File: config.mk
export PLATFORM = asap7
export DESIGN_NAME = lc2k_program_loader
export DESIGN_NICKNAME = d
export VERILOG_FILES = /design/src/rtl/lc2k_program_loader.sv
export SDC_FILE = /design/constraint.sdc
export NUM_CORES = 1
export LEC_CHECK = 0
export BUFFER_PORTS_ARGS = -buffer_cell BUFx2_ASAP7_75t_R
export CAP_MARGIN = 10
export CORE_MARGIN = 1.2
export CORE_UTILIZATION = 33
export CORNER = BC
export CTS_CLUSTER_DIAMETER = 40
export DETAILED_ROUTE_END_ITERATION = 12
export GPL_ROUTABILITY_DRIVEN = 0
export PLACE_DENSITY = 0.55
export SLEW_MARGIN = 20
export SYNTH_ARGS = -nofsm -noshare
export SYNTH_HDL_FRONTEND = slang
export SYNTH_SLANG_ARGS = --single-unit
File: constraint.sdc
# times in ps, capacitances in fF
create_clock -name clk -period 290 [get_ports clk]
set_input_delay 0 -clock clk [delete_from_list [all_inputs] [get_ports clk]]
set_output_delay 0 -clock clk [all_outputs]
set_load 10 [all_outputs]
File: src/rtl/lc2k_program_loader.sv
// Boot loader: receives an LC2K image over a byte stream, writes it into instruction
// memory word by word, and releases cpu_hold only after the trailing checksum matches.
//
//   state  | meaning
//   IDLE   | waiting for start; stream not accepted
//   HDR_HI | expecting word-count MSB
//   HDR_LO | expecting word-count LSB
//   DATA   | assembling 4-byte words and writing them
//   CHK    | expecting the checksum byte
//   DONE   | one-cycle completion pulse
module lc2k_program_loader #(
    parameter int ADDR_WIDTH = 16
) (
    input  logic                  clk,
    input  logic                  rst_n,
    input  logic                  start,
    input  logic                  rx_valid,
    input  logic [7:0]            rx_data,
    output logic                  rx_ready,
    output logic                  imem_we,
    output logic [ADDR_WIDTH-1:0] imem_addr,
    output logic [31:0]           imem_wdata,
    output logic                  cpu_hold,
    output logic                  busy,
    output logic                  done,
    output logic                  err
);

    typedef enum logic [2:0] {
        S_IDLE,
        S_HDR_HI,
        S_HDR_LO,
        S_DATA,
        S_CHK,
        S_DONE
    } state_t;

    state_t                state_q, state_d;
    logic [7:0]            nh_q, nh_d;
    logic [15:0]           words_left_q, words_left_d;
    logic [1:0]            byte_cnt_q, byte_cnt_d;
    logic [ADDR_WIDTH-1:0] word_idx_q, word_idx_d;
    logic [7:0]            xor_q, xor_d;
    // Only the first three bytes need storing; the fourth goes straight to wdata.
    logic [23:0]           asm_q, asm_d;
    logic                  we_q, we_d;
    logic [ADDR_WIDTH-1:0] addr_q, addr_d;
    logic [31:0]           wdata_q, wdata_d;
    logic                  hold_q, hold_d;
    logic                  err_q, err_d;

    logic ready_w;
    logic fire;

    assign ready_w = (state_q == S_HDR_HI) || (state_q == S_HDR_LO) ||
                     (state_q == S_DATA)   || (state_q == S_CHK);
    assign fire    = rx_valid && ready_w;

    always_comb begin
        state_d      = state_q;
        nh_d         = nh_q;
        words_left_d = words_left_q;
        byte_cnt_d   = byte_cnt_q;
        word_idx_d   = word_idx_q;
        xor_d        = xor_q;
        asm_d        = asm_q;
        we_d         = 1'b0;
        addr_d       = addr_q;
        wdata_d      = wdata_q;
        hold_d       = hold_q;
        err_d        = err_q;

        case (state_q)
            S_IDLE: begin
                if (start) begin
                    state_d    = S_HDR_HI;
                    err_d      = 1'b0;
                    xor_d      = 8'h00;
                    byte_cnt_d = 2'd0;
                    word_idx_d = '0;
                    hold_d     = 1'b1;
                end
            end
            S_HDR_HI: begin
                if (fire) begin
                    nh_d    = rx_data;
                    xor_d   = xor_q ^ rx_data;
                    state_d = S_HDR_LO;
                end
            end
            S_HDR_LO: begin
                if (fire) begin
                    words_left_d = {nh_q, rx_data};
                    xor_d        = xor_q ^ rx_data;
                    state_d      = ({nh_q, rx_data} == 16'd0) ? S_CHK : S_DATA;
                end
            end
            S_DATA: begin
                if (fire) begin
                    xor_d      = xor_q ^ rx_data;
                    asm_d      = {asm_q[15:0], rx_data};
                    byte_cnt_d = byte_cnt_q + 2'd1;
                    if (byte_cnt_q == 2'd3) begin
                        we_d         = 1'b1;
                        addr_d       = word_idx_q;
                        wdata_d      = {asm_q, rx_data};
                        word_idx_d   = word_idx_q + ADDR_WIDTH'(1);
                        words_left_d = words_left_q - 16'd1;
                        // Termination uses the 16-bit count, so an oversized image still ends.
                        if (words_left_q == 16'd1) begin
                            state_d = S_CHK;
                        end
                    end
                end
            end
            S_CHK: begin
                if (fire) begin
                    err_d   = (rx_data != xor_q);
                    hold_d  = (rx_data != xor_q);
                    state_d = S_DONE;
                end
            end
            S_DONE: begin
                state_d = S_IDLE;
            end
            default: begin
                state_d = S_IDLE;
            end
        endcase
    end

    always_ff @(posedge clk) begin
        if (!rst_n) begin
            state_q      <= S_IDLE;
            nh_q         <= 8'h00;
            words_left_q <= 16'd0;
            byte_cnt_q   <= 2'd0;
            word_idx_q   <= '0;
            xor_q        <= 8'h00;
            asm_q        <= 24'h0;
            we_q         <= 1'b0;
            addr_q       <= '0;
            wdata_q      <= 32'h0;
            hold_q       <= 1'b1;
            err_q        <= 1'b0;
        end else begin
            state_q      <= state_d;
            nh_q         <= nh_d;
            words_left_q <= words_left_d;
            byte_cnt_q   <= byte_cnt_d;
            word_idx_q   <= word_idx_d;
            xor_q        <= xor_d;
            asm_q        <= asm_d;
            we_q         <= we_d;
            addr_q       <= addr_d;
            wdata_q      <= wdata_d;
            hold_q       <= hold_d;
            err_q        <= err_d;
        end
    end

    assign rx_ready   = ready_w;
    assign imem_we    = we_q;
    assign imem_addr  = addr_q;
    assign imem_wdata = wdata_q;
    assign cpu_hold   = hold_q;
    assign busy       = (state_q != S_IDLE);
    assign done       = (state_q == S_DONE);
    assign err        = err_q;

endmodule

After elaboration in Yosys (flattened, before gate mapping)
Cells that the tools add are included.
Cells by class
  add/subtract/negate cells: 3
  multiply operators: 0
  divide/modulo/power cells: 0
  $lt $le $gt $ge: 0
  equal/unequal tests: 16
  shift operators: 0
  mux-type cells: 29
  bitwise gates (word level): 1
  reductions and logical operators: 22
Operator list (count)
  $mux W16: 6
  $pmux W16 S2: 2
  $mux W3: 8
  $add A16 B1 Y16 const B: 1
  $eq A16 B1 Y1 const B: 1
  $logic_not A16 Y1: 1
  $mux W8: 2
  $pmux W8 S2: 1
  $sub A16 B1 Y16 const B: 1
  $pmux W3 S5: 1
  $reduce_and A3 Y1: 5
  $ne A2 B2 Y1 const B: 5
  $ne A8 B8 Y1: 1
  $reduce_and A4 Y1: 2
  $reduce_bool A2 Y1: 4
  $xor A8 B8 Y8: 1
  $reduce_and A7 Y1: 1
  $eq A3 B2 Y1 const B: 2
  $eq A3 B3 Y1 const B: 2
  $ne A2 B1 Y1 const B: 3
  $mux W1: 4
  $mux W2: 2
  $pmux W1 S2: 2
  $pmux W2 S2: 1
  9 further kinds: 12
Storage, ports and cells
  bits in registers: 128
  latch bits: 0
  RAM bits: 0
  ROM bits: 0
  input port bits: 12
  word-level logic and storage cells: 83
  memories: 0

Longest topological paths before layout
Gate-level depths: netlist (run 1).
  word-level depth: 7
  gate-level depth with buffers: 8
  mapped depth without buffers: 5

Worst setup path after synthesis (run 1)
Ideal clock, no wire load.
  path kind: register to register
  start point: register state_q[1]
  end point: register word_idx_q[6]
  arrival: 179.9 ps
  data required time: 274.9 ps
  slack: 95.0 ps
  stages on the path, launching flop included: 7
  period minus slack after synthesis: 195.0 ps
  path through: DFFHQNx1 > BUFx3 > OR4x1 > NAND3x1 > BUFx3 > OA21x2 > OA21x2
On the way
  cells in the longest elaborated chain, start to end: 7
  elaborated cells between the ends (all ways): 15
  those cells by class: eq/ne (7); mux (1); reduce/logical (7)
RTL lines
  start: declaration: RTL line 38  | state_t state_q, state_d;
  start signal: assignment: RTL line 147  | state_q <= state_d;
  $eq A3 B1 Y1 / $eq A3 B2 Y1 (equally long branches): RTL line 55  | assign ready_w = (state_q == S_HDR_HI) || (state_q == S_HDR_LO) ||
  $logic_or A1 B1 Y1 (2 in series): RTL line 55
  $logic_or A1 B1 Y1: RTL line 56  | (state_q == S_DATA) || (state_q == S_CHK);
  $logic_and A1 B1 Y1: RTL line 57  | assign fire = rx_valid && ready_w;
  $ne A2 B2 Y1 (no line)
  $reduce_and A4 Y1 (no line)
  end signal: assignment: RTL line 151  | word_idx_q <= word_idx_d;
  end: declaration: RTL line 42  | logic [ADDR_WIDTH-1:0] word_idx_q, word_idx_d;
Parallel ways exist; a longest one is shown, timed or not.
A chain may end at the register's enable or synchronous reset.

Worst setup path in the final report (run 1)
  start point: register state_q[1]
  end point: register word_idx_q[15]
Same word-level chain as after synthesis.

==> results of run 1 <==
tightest hold or removal path, cell delays in order:
cell    delay, ps
BUFx2          10
BUFx2          14
BUFx2          14
INVx1          23
NOR2x1         15
registers in the layout (all words and copies together) (netlist names), 2 cells and up:
| signal | flops |
|---|---|
| asm_q | 24 |
| byte_cnt_q | 2 |
| imem_addr | 16 |
| imem_wdata | 32 |
| nh_q | 8 |
| state_q | 3 |
| word_idx_q | 16 |
| words_left_q | 16 |
| xor_q | 8 |
placed cells by master, fill, tap and decap left out, types with 2 or more instances in the layout:
cell and instances:
DFFHQNx1 128, INVx1 109, BUFx2 103, OA211x2 92
NAND2x1 61, OR3x1 44, OA21x2 43, AND3x1 27
AO21x1 22, NOR2x1 16, BUFx10 16, AND2x2 15
OR2x2 14, AND4x1 13, AOI21x1 8, XOR2x2 8
BUFx3 8, AND5x1 6, OR5x1 6, AO32x1 6
OR4x1 5, BUFx24 4, INVx6 4, NOR3x1 3
AOI211x1 3, OAI21x1 3, INVx3 3, NOR2x2 2
AND4x2 2, OAI22x1 2, CKINVDCx5p33 2, INVx8 2
logic make-up after synthesis:
logic type	count (synthesis)	synth area share, %
xor gates and xnor gates	10	1.816
DFF	128	41.89
buffers and inverters	162	10.26
AOI/OAI and AO/OA	184	23.29
and+or+nand+nor	218	22.75
metal layers:
metal	routed length (um)	global-route usage (%)	vias up
M7	0	0	-
M6	0	0	0
M5	48	1.739	0
M4	123	1.877	47
M3	853	11.60	282
M2	898	16.73	3465
M1	-	-	2560
timing repair:
item,in CTS,in global routing
hold buffers,37,1
gates resized for setup,0,0
endpoints found under the hold margin,51,1
layout make-up:
type	instances	area share [%]
well taps	120	3.387
clock buffers	21	4.953
inverters	109	4.615
clock inverters	11	1.566
repair buffers	112	8.086
multi-input cells	412	41.26
flip-flops and latches	128	36.13
final timing paths:
check,cells past startpoint,end
max,5,word_idx_q[15]
min,5,err
max reg2reg,5,word_idx_q[15]
min reg2reg,1,word_idx_q[5]
power by group:
group	total (mW)	switching [mW]	internal, mW
Combinational	0.558	0.308	0.250
Clock	0.880	0.339	0.541
Sequential	0.800	0.0492	0.750
Total	2.24	0.696	1.54
stage by stage:
stage | power [mW] | util (%) | instances | setup slack [ps]
6_report | 2.237 | 38.98 | 913 | 51.37
3_5_place_dp | 1.358 | 35.39 | 843 | 48.47
2_1_floorplan | 1.317 | - | 702 | 95.00
3_3_place_gp | 1.359 | 35.39 | 843 | 49.02
5_1_grt | 2.291 | 38.98 | 913 | 44.10
4_1_cts | 2.242 | 38.95 | 912 | 53.95
==> metrics.md, run 1 <==
| Metric | Value |
|---|---|
| H-tree levels | 4 |
| Num CTS Buffers | 17 |
| Drc violations | 0 |
| Layout Skew | ~9.2 ps |
| CORE AREA | around 270 um^2 |
| Min Hold Slack | 1.025 ps |
| Flops & latches, synth | 128 |
| Worst-margin pin slew | ~170 ps |
| Die Width | roughly 19 um |
| Num rows | 60 |
| Crit path launch | state_q[1] |
| Longest Clk Path Bufs | 2 |
| Synth area leaders | DFFHQNx1, OA211x2, NAND2x1 |
| Slew margin rel. | between 40% and 50% |
| Cell Area, Placed | approximately 94 um^2 |
| Synthesis-to-layout area growth | 15.96% |
| Status | finished clean |
| Port Buf Inserts | 65 |
| Commonest cells post-synth | DFFHQNx1, INVx1, OA211x2 |
| Max-slew violations | 0 |
| Cells after Synth | approximately 700 |
| Setup TNS | 0 ps |
| Iter 0 DRT Violations | 152 |
| Main synth FF type | DFFHQNx1 |
| Cell area after synthesis | around 89 um^2 |
| Vias per inst | 6.959 |
| Reg2reg setup slack | roughly 50 ps |
| Slowest CP cell | OR4x1 |
| Buffers and inverters on the worst path | 0 |
| Hold path startpoint | rst_n |
| Crit path max-delay family | simple AND/OR/NAND/NOR gates |
| CP arrival | between 200 and 300 ps |
| ANT nets after route | 0 |
| Fmax | 4191 MHz |
| CTS tree | done |
| Pin count of the biggest net entering global routing | 110 |
| Drt wl/cell | between 2 and 2.5 um |
| Clock Pin Slew Worst Setup and Hold Paths | about 12 ps |
| Syn. warnings | 1 |
| Worst Path Required | 347 ps |
| Net Count, Synth | slightly above 700 |
| Wirelength, routed | between 1.5 and 2 mm |
| Ant. Diodes | 0 |
| Finish-stage setup viols | 0 |
| # IOs | between 60 and 70 |
| Tcrit/Tclk final | between 80 and 90% |
| Grt total ovfl | 0 |
| Critical path class | register to register |
| Post-DP HPWL | ~1.2 mm |
| Max Cap Viol | 0 |
| Post-route design area | 103.3 um^2 |
| Fillers | around 1300 |
| Total GRT Usage | around 6.5% |
| Vert. Die Dim | around 19 um |
| Vias in the first global route | around 5700 |
| Initial Util | between 30 and 40% |
| Clk sinks | around 130 |
| Multi-input logic area | 42.63 um^2 |
| Synth cell types | 39 |
| Worst Hold Class | primary input to register |
| PwrDens | ~22000 nW/um^2 |
| Share of the synthesized area in the top cell type | about two fifths |
| Post-Syn Area per Cell | roughly 0.13 um^2 |
| Yosys top cell by area | DFFHQNx1 |
| Die area | roughly 350 um^2 |
| Worst-skew pair later-pin latency | approximately 66 ps |
| Share of the yosys chip area belonging to registers | between 40% and 50% |
| Fraction of layout cells with a size suffix above 1 | 41.24% |
| Async SR Flop Fraction | 0% |
| Crit path cell chain | OR4x1 -> NOR2x2 -> AND2x4 -> AND4x2 -> AO21x2 |
| Worst-path maximum fanout | 19 |
| Unrepaired setup endpoints after global routing | no |
| Tmin final | 238.6 ps |
| Via count | ~6400 |
| Drt pass-1 iters | 4 |
| Worst VDD drop | approximately 7.4 mV |
| Leak pwr | 69.82 nW |
| CP max stage delay | just under 60 ps |
| Type of element launching the critical path | register |
| Post-CTS Setup Repair Bufs | 0 |
| Top-count cell post-synth | DFFHQNx1 |
| R2r startpoint | state_q[1] |
| Final Net Count | approximately 790 |
| Reg area | roughly 37 um^2 |
| CP Capture Type | register |
| First-pass GRT wire length | roughly 3.0 mm |
| Clock Root Buffer | BUFx4 |
| Final Hold Vio Count | 0 |
(Power assumes the default switching activity.)
==> inputs of run 2 (changes only) <==
clock period = 233 ps   (was 290 ps; I/O delays follow)
==> metrics.md, run 2 (synthesis gave the netlist of run 1 again) <==
| Metric | Value |
|---|---|
| First-pass GRT wire length | ~3.0 mm |
| Ant. Diodes | 0 |
| Finished Layout Cells | 931 |
| Final Hold Vio Count | 0 |
| Final Net Count | 810 |
| Worst Hold Class | primary input to register |
| Finish-stage setup viols | 0 |
| Worst Path Required | approximately 230 ps |
| WL M2 | between 800 and 900 um |
| Fraction of layout cells with a size suffix above 1 | roughly 43% |
| Num CTS Buffers | 17 |
| CTS tree | done |
| H-tree levels | 4 |
| PnR worst setup slack | 7.394 ps |
| Vert. Die Dim | 18.83 um |
| Synthesis-to-layout area growth | 17.13% |
| WL M4 | around 100 um |
| CORE AREA | between 200 and 300 um^2 |
| Unrepaired setup endpoints after global routing | no |
| Worst-skew pair later-pin latency | just over 60 ps |
| Grt total ovfl | 0 |
| Total GRT Usage | 6.522% |
| Initial Util | roughly a third |
| Via count | approximately 6400 |
| Type of element launching the critical path | register |
| Worst slack, placed | between 10 and 15 ps |
| Placed cells | 859 |
| CP Capture Type | primary output |
| Slew margin rel. | 42.92% |
| Longest Clk Path Bufs | 2 |
| Top routing layer in use | M5 |
| Max-slew violations | 0 |
| Post-DP HPWL | 1.253 mm |
| Critical path class | register to primary output |
| Wirelength, routed | between 1.5 and 2 mm |
| Vias per inst | 6.902 |
| PwrDens | roughly 26000 nW/um^2 |
| CP arrival | ~230 ps |
| Worst VDD drop | roughly 8.6 mV |
| Drc violations | 0 |
| Num rows | 60 |
| Setup TNS | 0 ps |
| Min Hold Slack | about 1.9 ps |
| Tcrit/Tclk final | a little over nine tenths |
| Leak pwr | roughly 72 nW |
| Clock Pin Slew Worst Setup and Hold Paths | 13 ps |
| Fmax | 4433 MHz |
| Clk sinks | roughly 130 |
| Layout Skew | between 3 and 4 ps |
| Most common cell after layout, fill and taps aside | DFFHQNx1 |
| Worst-path maximum fanout | 8 |
| M3 WL | slightly below 900 um |
| Drt wl/cell | 2.053 um |
| Worst-margin pin slew | between 150 and 200 ps |
| Flip-flop count of the largest register after layout | 32 |
| Clock Root Buffer | BUFx4 |
| Die Width | 18.83 um |
| Pin count of the biggest net entering global routing | 96 |
| Vias in the first global route | between 5000 and 6000 |
| Port Buf Inserts | 65 |
| Die area | approximately 350 um^2 |
| Max Cap Viol | 0 |
| ANT nets after route | 0 |
| Commonest non-fill, non-tap cells in the layout | DFFHQNx1, INVx1, BUFx2 |
| Drt pass-1 iters | 4 |
| Tmin final | between 200 and 250 ps |
| Iter 0 DRT Violations | approximately 160 |
| # IOs | between 60 and 70 |
| Status | finished clean |
run 2: critical path, stage by stage (launching register included):
cell and delay, ps:
DFFHQNx1 56, BUFx3 24, NAND2x1 25, XNOR2x2 31, BUFx2 26
run 2: final timing paths:
path,start,endpoint,slack [ps],cells after the start
hold reg to reg,word_idx_q[5],word_idx_q[5],42,1
setup / recovery,state_q[1],rx_ready,7,4
hold / removal,rst_n,err,2,5
setup reg to reg,state_q[0],asm_q[2],12,8
run 2: routing by layer:
layer  up-vias  track usage [%]
M4          56            1.780
M7           -                0
M5           0            1.873
M6           0                0
M2        3517            16.23
M3         256            12.04
M1        2597                -
run 2: cell type report:
| cell class | count | area (um^2) |
|---|---|---|
| fill | 1353 | 160.7 |
| multi-input combinational | 412 | 42.63 |
| sequential | 128 | 37.34 |
| timing repair buffer | 130 | 9.958 |
| clock buffer | 22 | 4.943 |
| inverter | 109 | 4.768 |
| tap | 120 | 3.499 |
| clock inverter | 10 | 1.225 |
run 2: timing repair:
| action | in CTS | in global routing |
|---|---|---|
| hold buffers | 40 | 0 |
| setup buffers | 0 | 0 |
| gates resized for setup | 0 | 1 |
| setup endpoints to repair | 0 | 3 |
| endpoints found under the hold margin | 61 | 0 |
run 2: where the power goes:
| part | internal [mW] | leakage, nW | switching (mW) | total [mW] |
|---|---|---|---|---|
| clock network | 0.637 | 5.62 | 0.400 | 1.04 |
| logic | 0.328 | 44.9 | 0.383 | 0.711 |
| registers | 0.936 | 21.1 | 0.0629 | 0.999 |
| total | 1.90 | 71.6 | 0.846 | 2.75 |
run 2: through the flow:
stage               utilization (%)  total power [mW]  cell area [um^2]
finish                        39.37             2.748             104.4
global route                  39.37             2.817             104.4
CTS                           39.37             2.756             104.3
detailed placement            35.94             1.709             95.27
global placement              35.94             1.710             95.27
floorplan                         -             1.639             89.10
==> inputs of run 3 (changes only) <==
ABC_AREA = 1   (was default)
PLACE_DENSITY = 0.54   (was 0.55)
==> metrics.md, run 3 <==
| Metric | Value |
|---|---|
| Status | finished clean |
| Clock Root Buffer | BUFx4 |
| Final Hold Vio Count | 0 |
| Most common cell after layout, fill and taps aside | INVx1 |
| Vias per inst | between 6 and 7 |
| M4 Resource Use GR | 1.804% |
| Min Hold Slack | around 2.5 ps |
| Async SR Flop Fraction | 0% |
| GRT Max-Usage Layer | M2 |
| First-pass GRT wire length | slightly below 3 mm |
| Num CTS Buffers | 17 |
| Die area | 368.3 um^2 |
| Finish-stage setup viols | 0 |
| Worst-skew pair later-pin latency | 63 ps |
| Longest Clk Path Bufs | 2 |
| Iter 0 DRT Violations | 146 |
| Total GRT Usage | approximately 6.3% |
| Final Net Count | 894 |
| Fraction of layout cells with a size suffix above 1 | a little under two fifths |
| Final Util | approximately two fifths |
| Worst Hold Class | primary input to register |
| Commonest cells post-synth | INVx1, DFFHQNx1, OA21x2 |
| Port Buf Inserts | between 60 and 70 |
| Layout Skew | between 4 and 5 ps |
| Die Width | 19.19 um |
| Fmax | between 4000 and 5000 MHz |
| Cells after Synth | roughly 770 |
| M2 Usage GRT | between 10% and 20% |
| Wirelength, routed | between 1.5 and 2 mm |
| Grt total ovfl | 0 |
| Num rows | 61 |
| Main synth FF type | DFFHQNx1 |
| Tmin final | about 230 ps |
| Worst VDD drop | 6.240 mV |
| Unrepaired setup endpoints after global routing | no |
| ANT nets after route | 0 |
| M3 GRT Util | 13.04% |
| Synthesis-to-layout area growth | 20.09% |
| CTS tree | done |
| # IOs | between 60 and 70 |
| Max-slew violations | 0 |
| Clock Pin Slew Worst Setup and Hold Paths | around 13 ps |
| Ant. Diodes | 0 |
| Vert. Die Dim | approximately 19 um |
| H-tree levels | 4 |
| Synth area leaders | DFFHQNx1, OA21x2, NAND2x1 |
| Critical path class | register to register |
| Drt pass-1 iters | 3 |
| Flip-flop count of the largest register after layout | 32 |
| Syn. warnings | 1 |
| Flops & latches, synth | around 130 |
| CP Capture Type | register |
| Drt wl/cell | about 1.8 um |
| Tcrit/Tclk final | 97.78% |
| Vias in the first global route | a little under 6000 |
| Slew margin rel. | around three quarters |
| Clk sinks | approximately 130 |
| Post-DP HPWL | 1.275 mm |
| Share of the yosys chip area belonging to registers | about two fifths |
| Synth cell types | 30 |
| Drc violations | 0 |
| Share of the synthesized area in the top cell type | between 40% and 50% |
| CORE AREA | about 280 um^2 |
| Leak pwr | approximately 75 nW |
| Via count | approximately 6400 |
| Worst-path maximum fanout | 53 |
| Max Cap Viol | 0 |
| Pwr Total | 2.910 mW |
| Pin count of the biggest net entering global routing | 54 |
| Type of element launching the critical path | register |
| Post-Syn Area per Cell | about 0.12 um^2 |
| Worst Path Required | around 290 ps |
| Commonest non-fill, non-tap cells in the layout | INVx1, DFFHQNx1, BUFx2 |
| Cell area after synthesis | 93.04 um^2 |
| Initial Util | between 30 and 40% |
| Worst-margin pin slew | 79.43 ps |
| CP arrival | about 280 ps |
| Net Count, Synth | roughly 800 |
| PwrDens | roughly 26000 nW/um^2 |
| Yosys top cell by area | DFFHQNx1 |
| Top-count cell post-synth | INVx1 |
-- run 3: cell types whose count changed after synthesis, moves of 8 or more --
cell	delta
AND2x2	+10
AND4x1	-12
AO21x1	+18
AOI21x1	+30
BUFx3	-8
INVx1	+34
NAND2x1	+24
NOR2x1	+36
OA211x2	-78
OA21x2	+58
OAI21x1	+20
OR2x2	-12
OR3x1	-43
-- run 3: kinds of logic after synthesis --
logic type	after synthesis	share of synthesized area [%]
AOI/OAI and AO/OA	227	25.94
buffers and inverters	185	10.30
xor gates and xnor gates	13	2.241
DFF	128	40.12
and+or+nand+nor	213	21.41
-- run 3: final cells by class --
cell class | count | area [um^2]
Fill cell | 1400 | 164.0
Sequential cell | 128 | 37.35
Tap cell | 122 | 3.558
Clock inverter | 12 | 2.916
Multi-Input combinational cell | 453 | 46.19
Inverter | 148 | 6.619
Timing Repair Buffer | 134 | 10.61
Clock buffer | 20 | 4.476
-- run 3: final timing paths --
| path | slack [ps] | depth (start not counted) | start | to |
|---|---|---|---|---|
| worst max-delay path | 5 | 8 | state_q[2] | imem_wdata[3] |
| worst min register to register | 37 | 1 | word_idx_q[10] | word_idx_q[10] |
| worst max register to register | 5 | 8 | state_q[2] | imem_wdata[3] |
| worst min-delay path | 2 | 7 | start | err |
-- run 3: where the power goes --
part / leakage (nW) / switching [mW] / internal, mW
combinational: 48.6 / 0.523 / 0.346
sequential: 21.1 / 0.0568 / 0.941
clock: 5.62 / 0.444 / 0.599
total: 75.4 / 1.02 / 1.89
-- run 3: worst max-delay path: stages (launching register included) --
cell and delay (ps):
DFFHQNx2 50, AND2x2 24, NAND2x2 14, NOR2x2 14, NAND2x2 19, BUFx24 26, AND3x1 26, AO21x1 12
BUFx2 13
-- run 3: layer usage --
metal	wire, um	vias to the layer above
M1	-	2650
M2	806	3479
M3	930	180
M4	86	54
M5	46	0
M6	0	0
M7	0	-
-- run 3: through the flow --
| stage | setup TNS (ps) | cell area (um^2) | worst slack (ps) | instances |
|---|---|---|---|---|
| finish | 0 | 111.7 | 5.182 | 1017 |
| floorplan | 0 | 93.04 | 17.85 | 766 |
| detailed placement | -0.07022 | 100.4 | -0.07022 | 933 |
| CTS | 0 | 111.6 | 2.698 | 1016 |
| global placement | 0 | 100.4 | 2.519 | 933 |
| global route | 0 | 111.7 | 0.1925 | 1017 |
-- run 3: timing repair --
item	CTS	global route
gates resized for setup	1	3
endpoints found under the hold margin	82	0
hold buffers	51	0
setup endpoints to repair	1	4
pin swaps	0	0
setup buffers	0	1
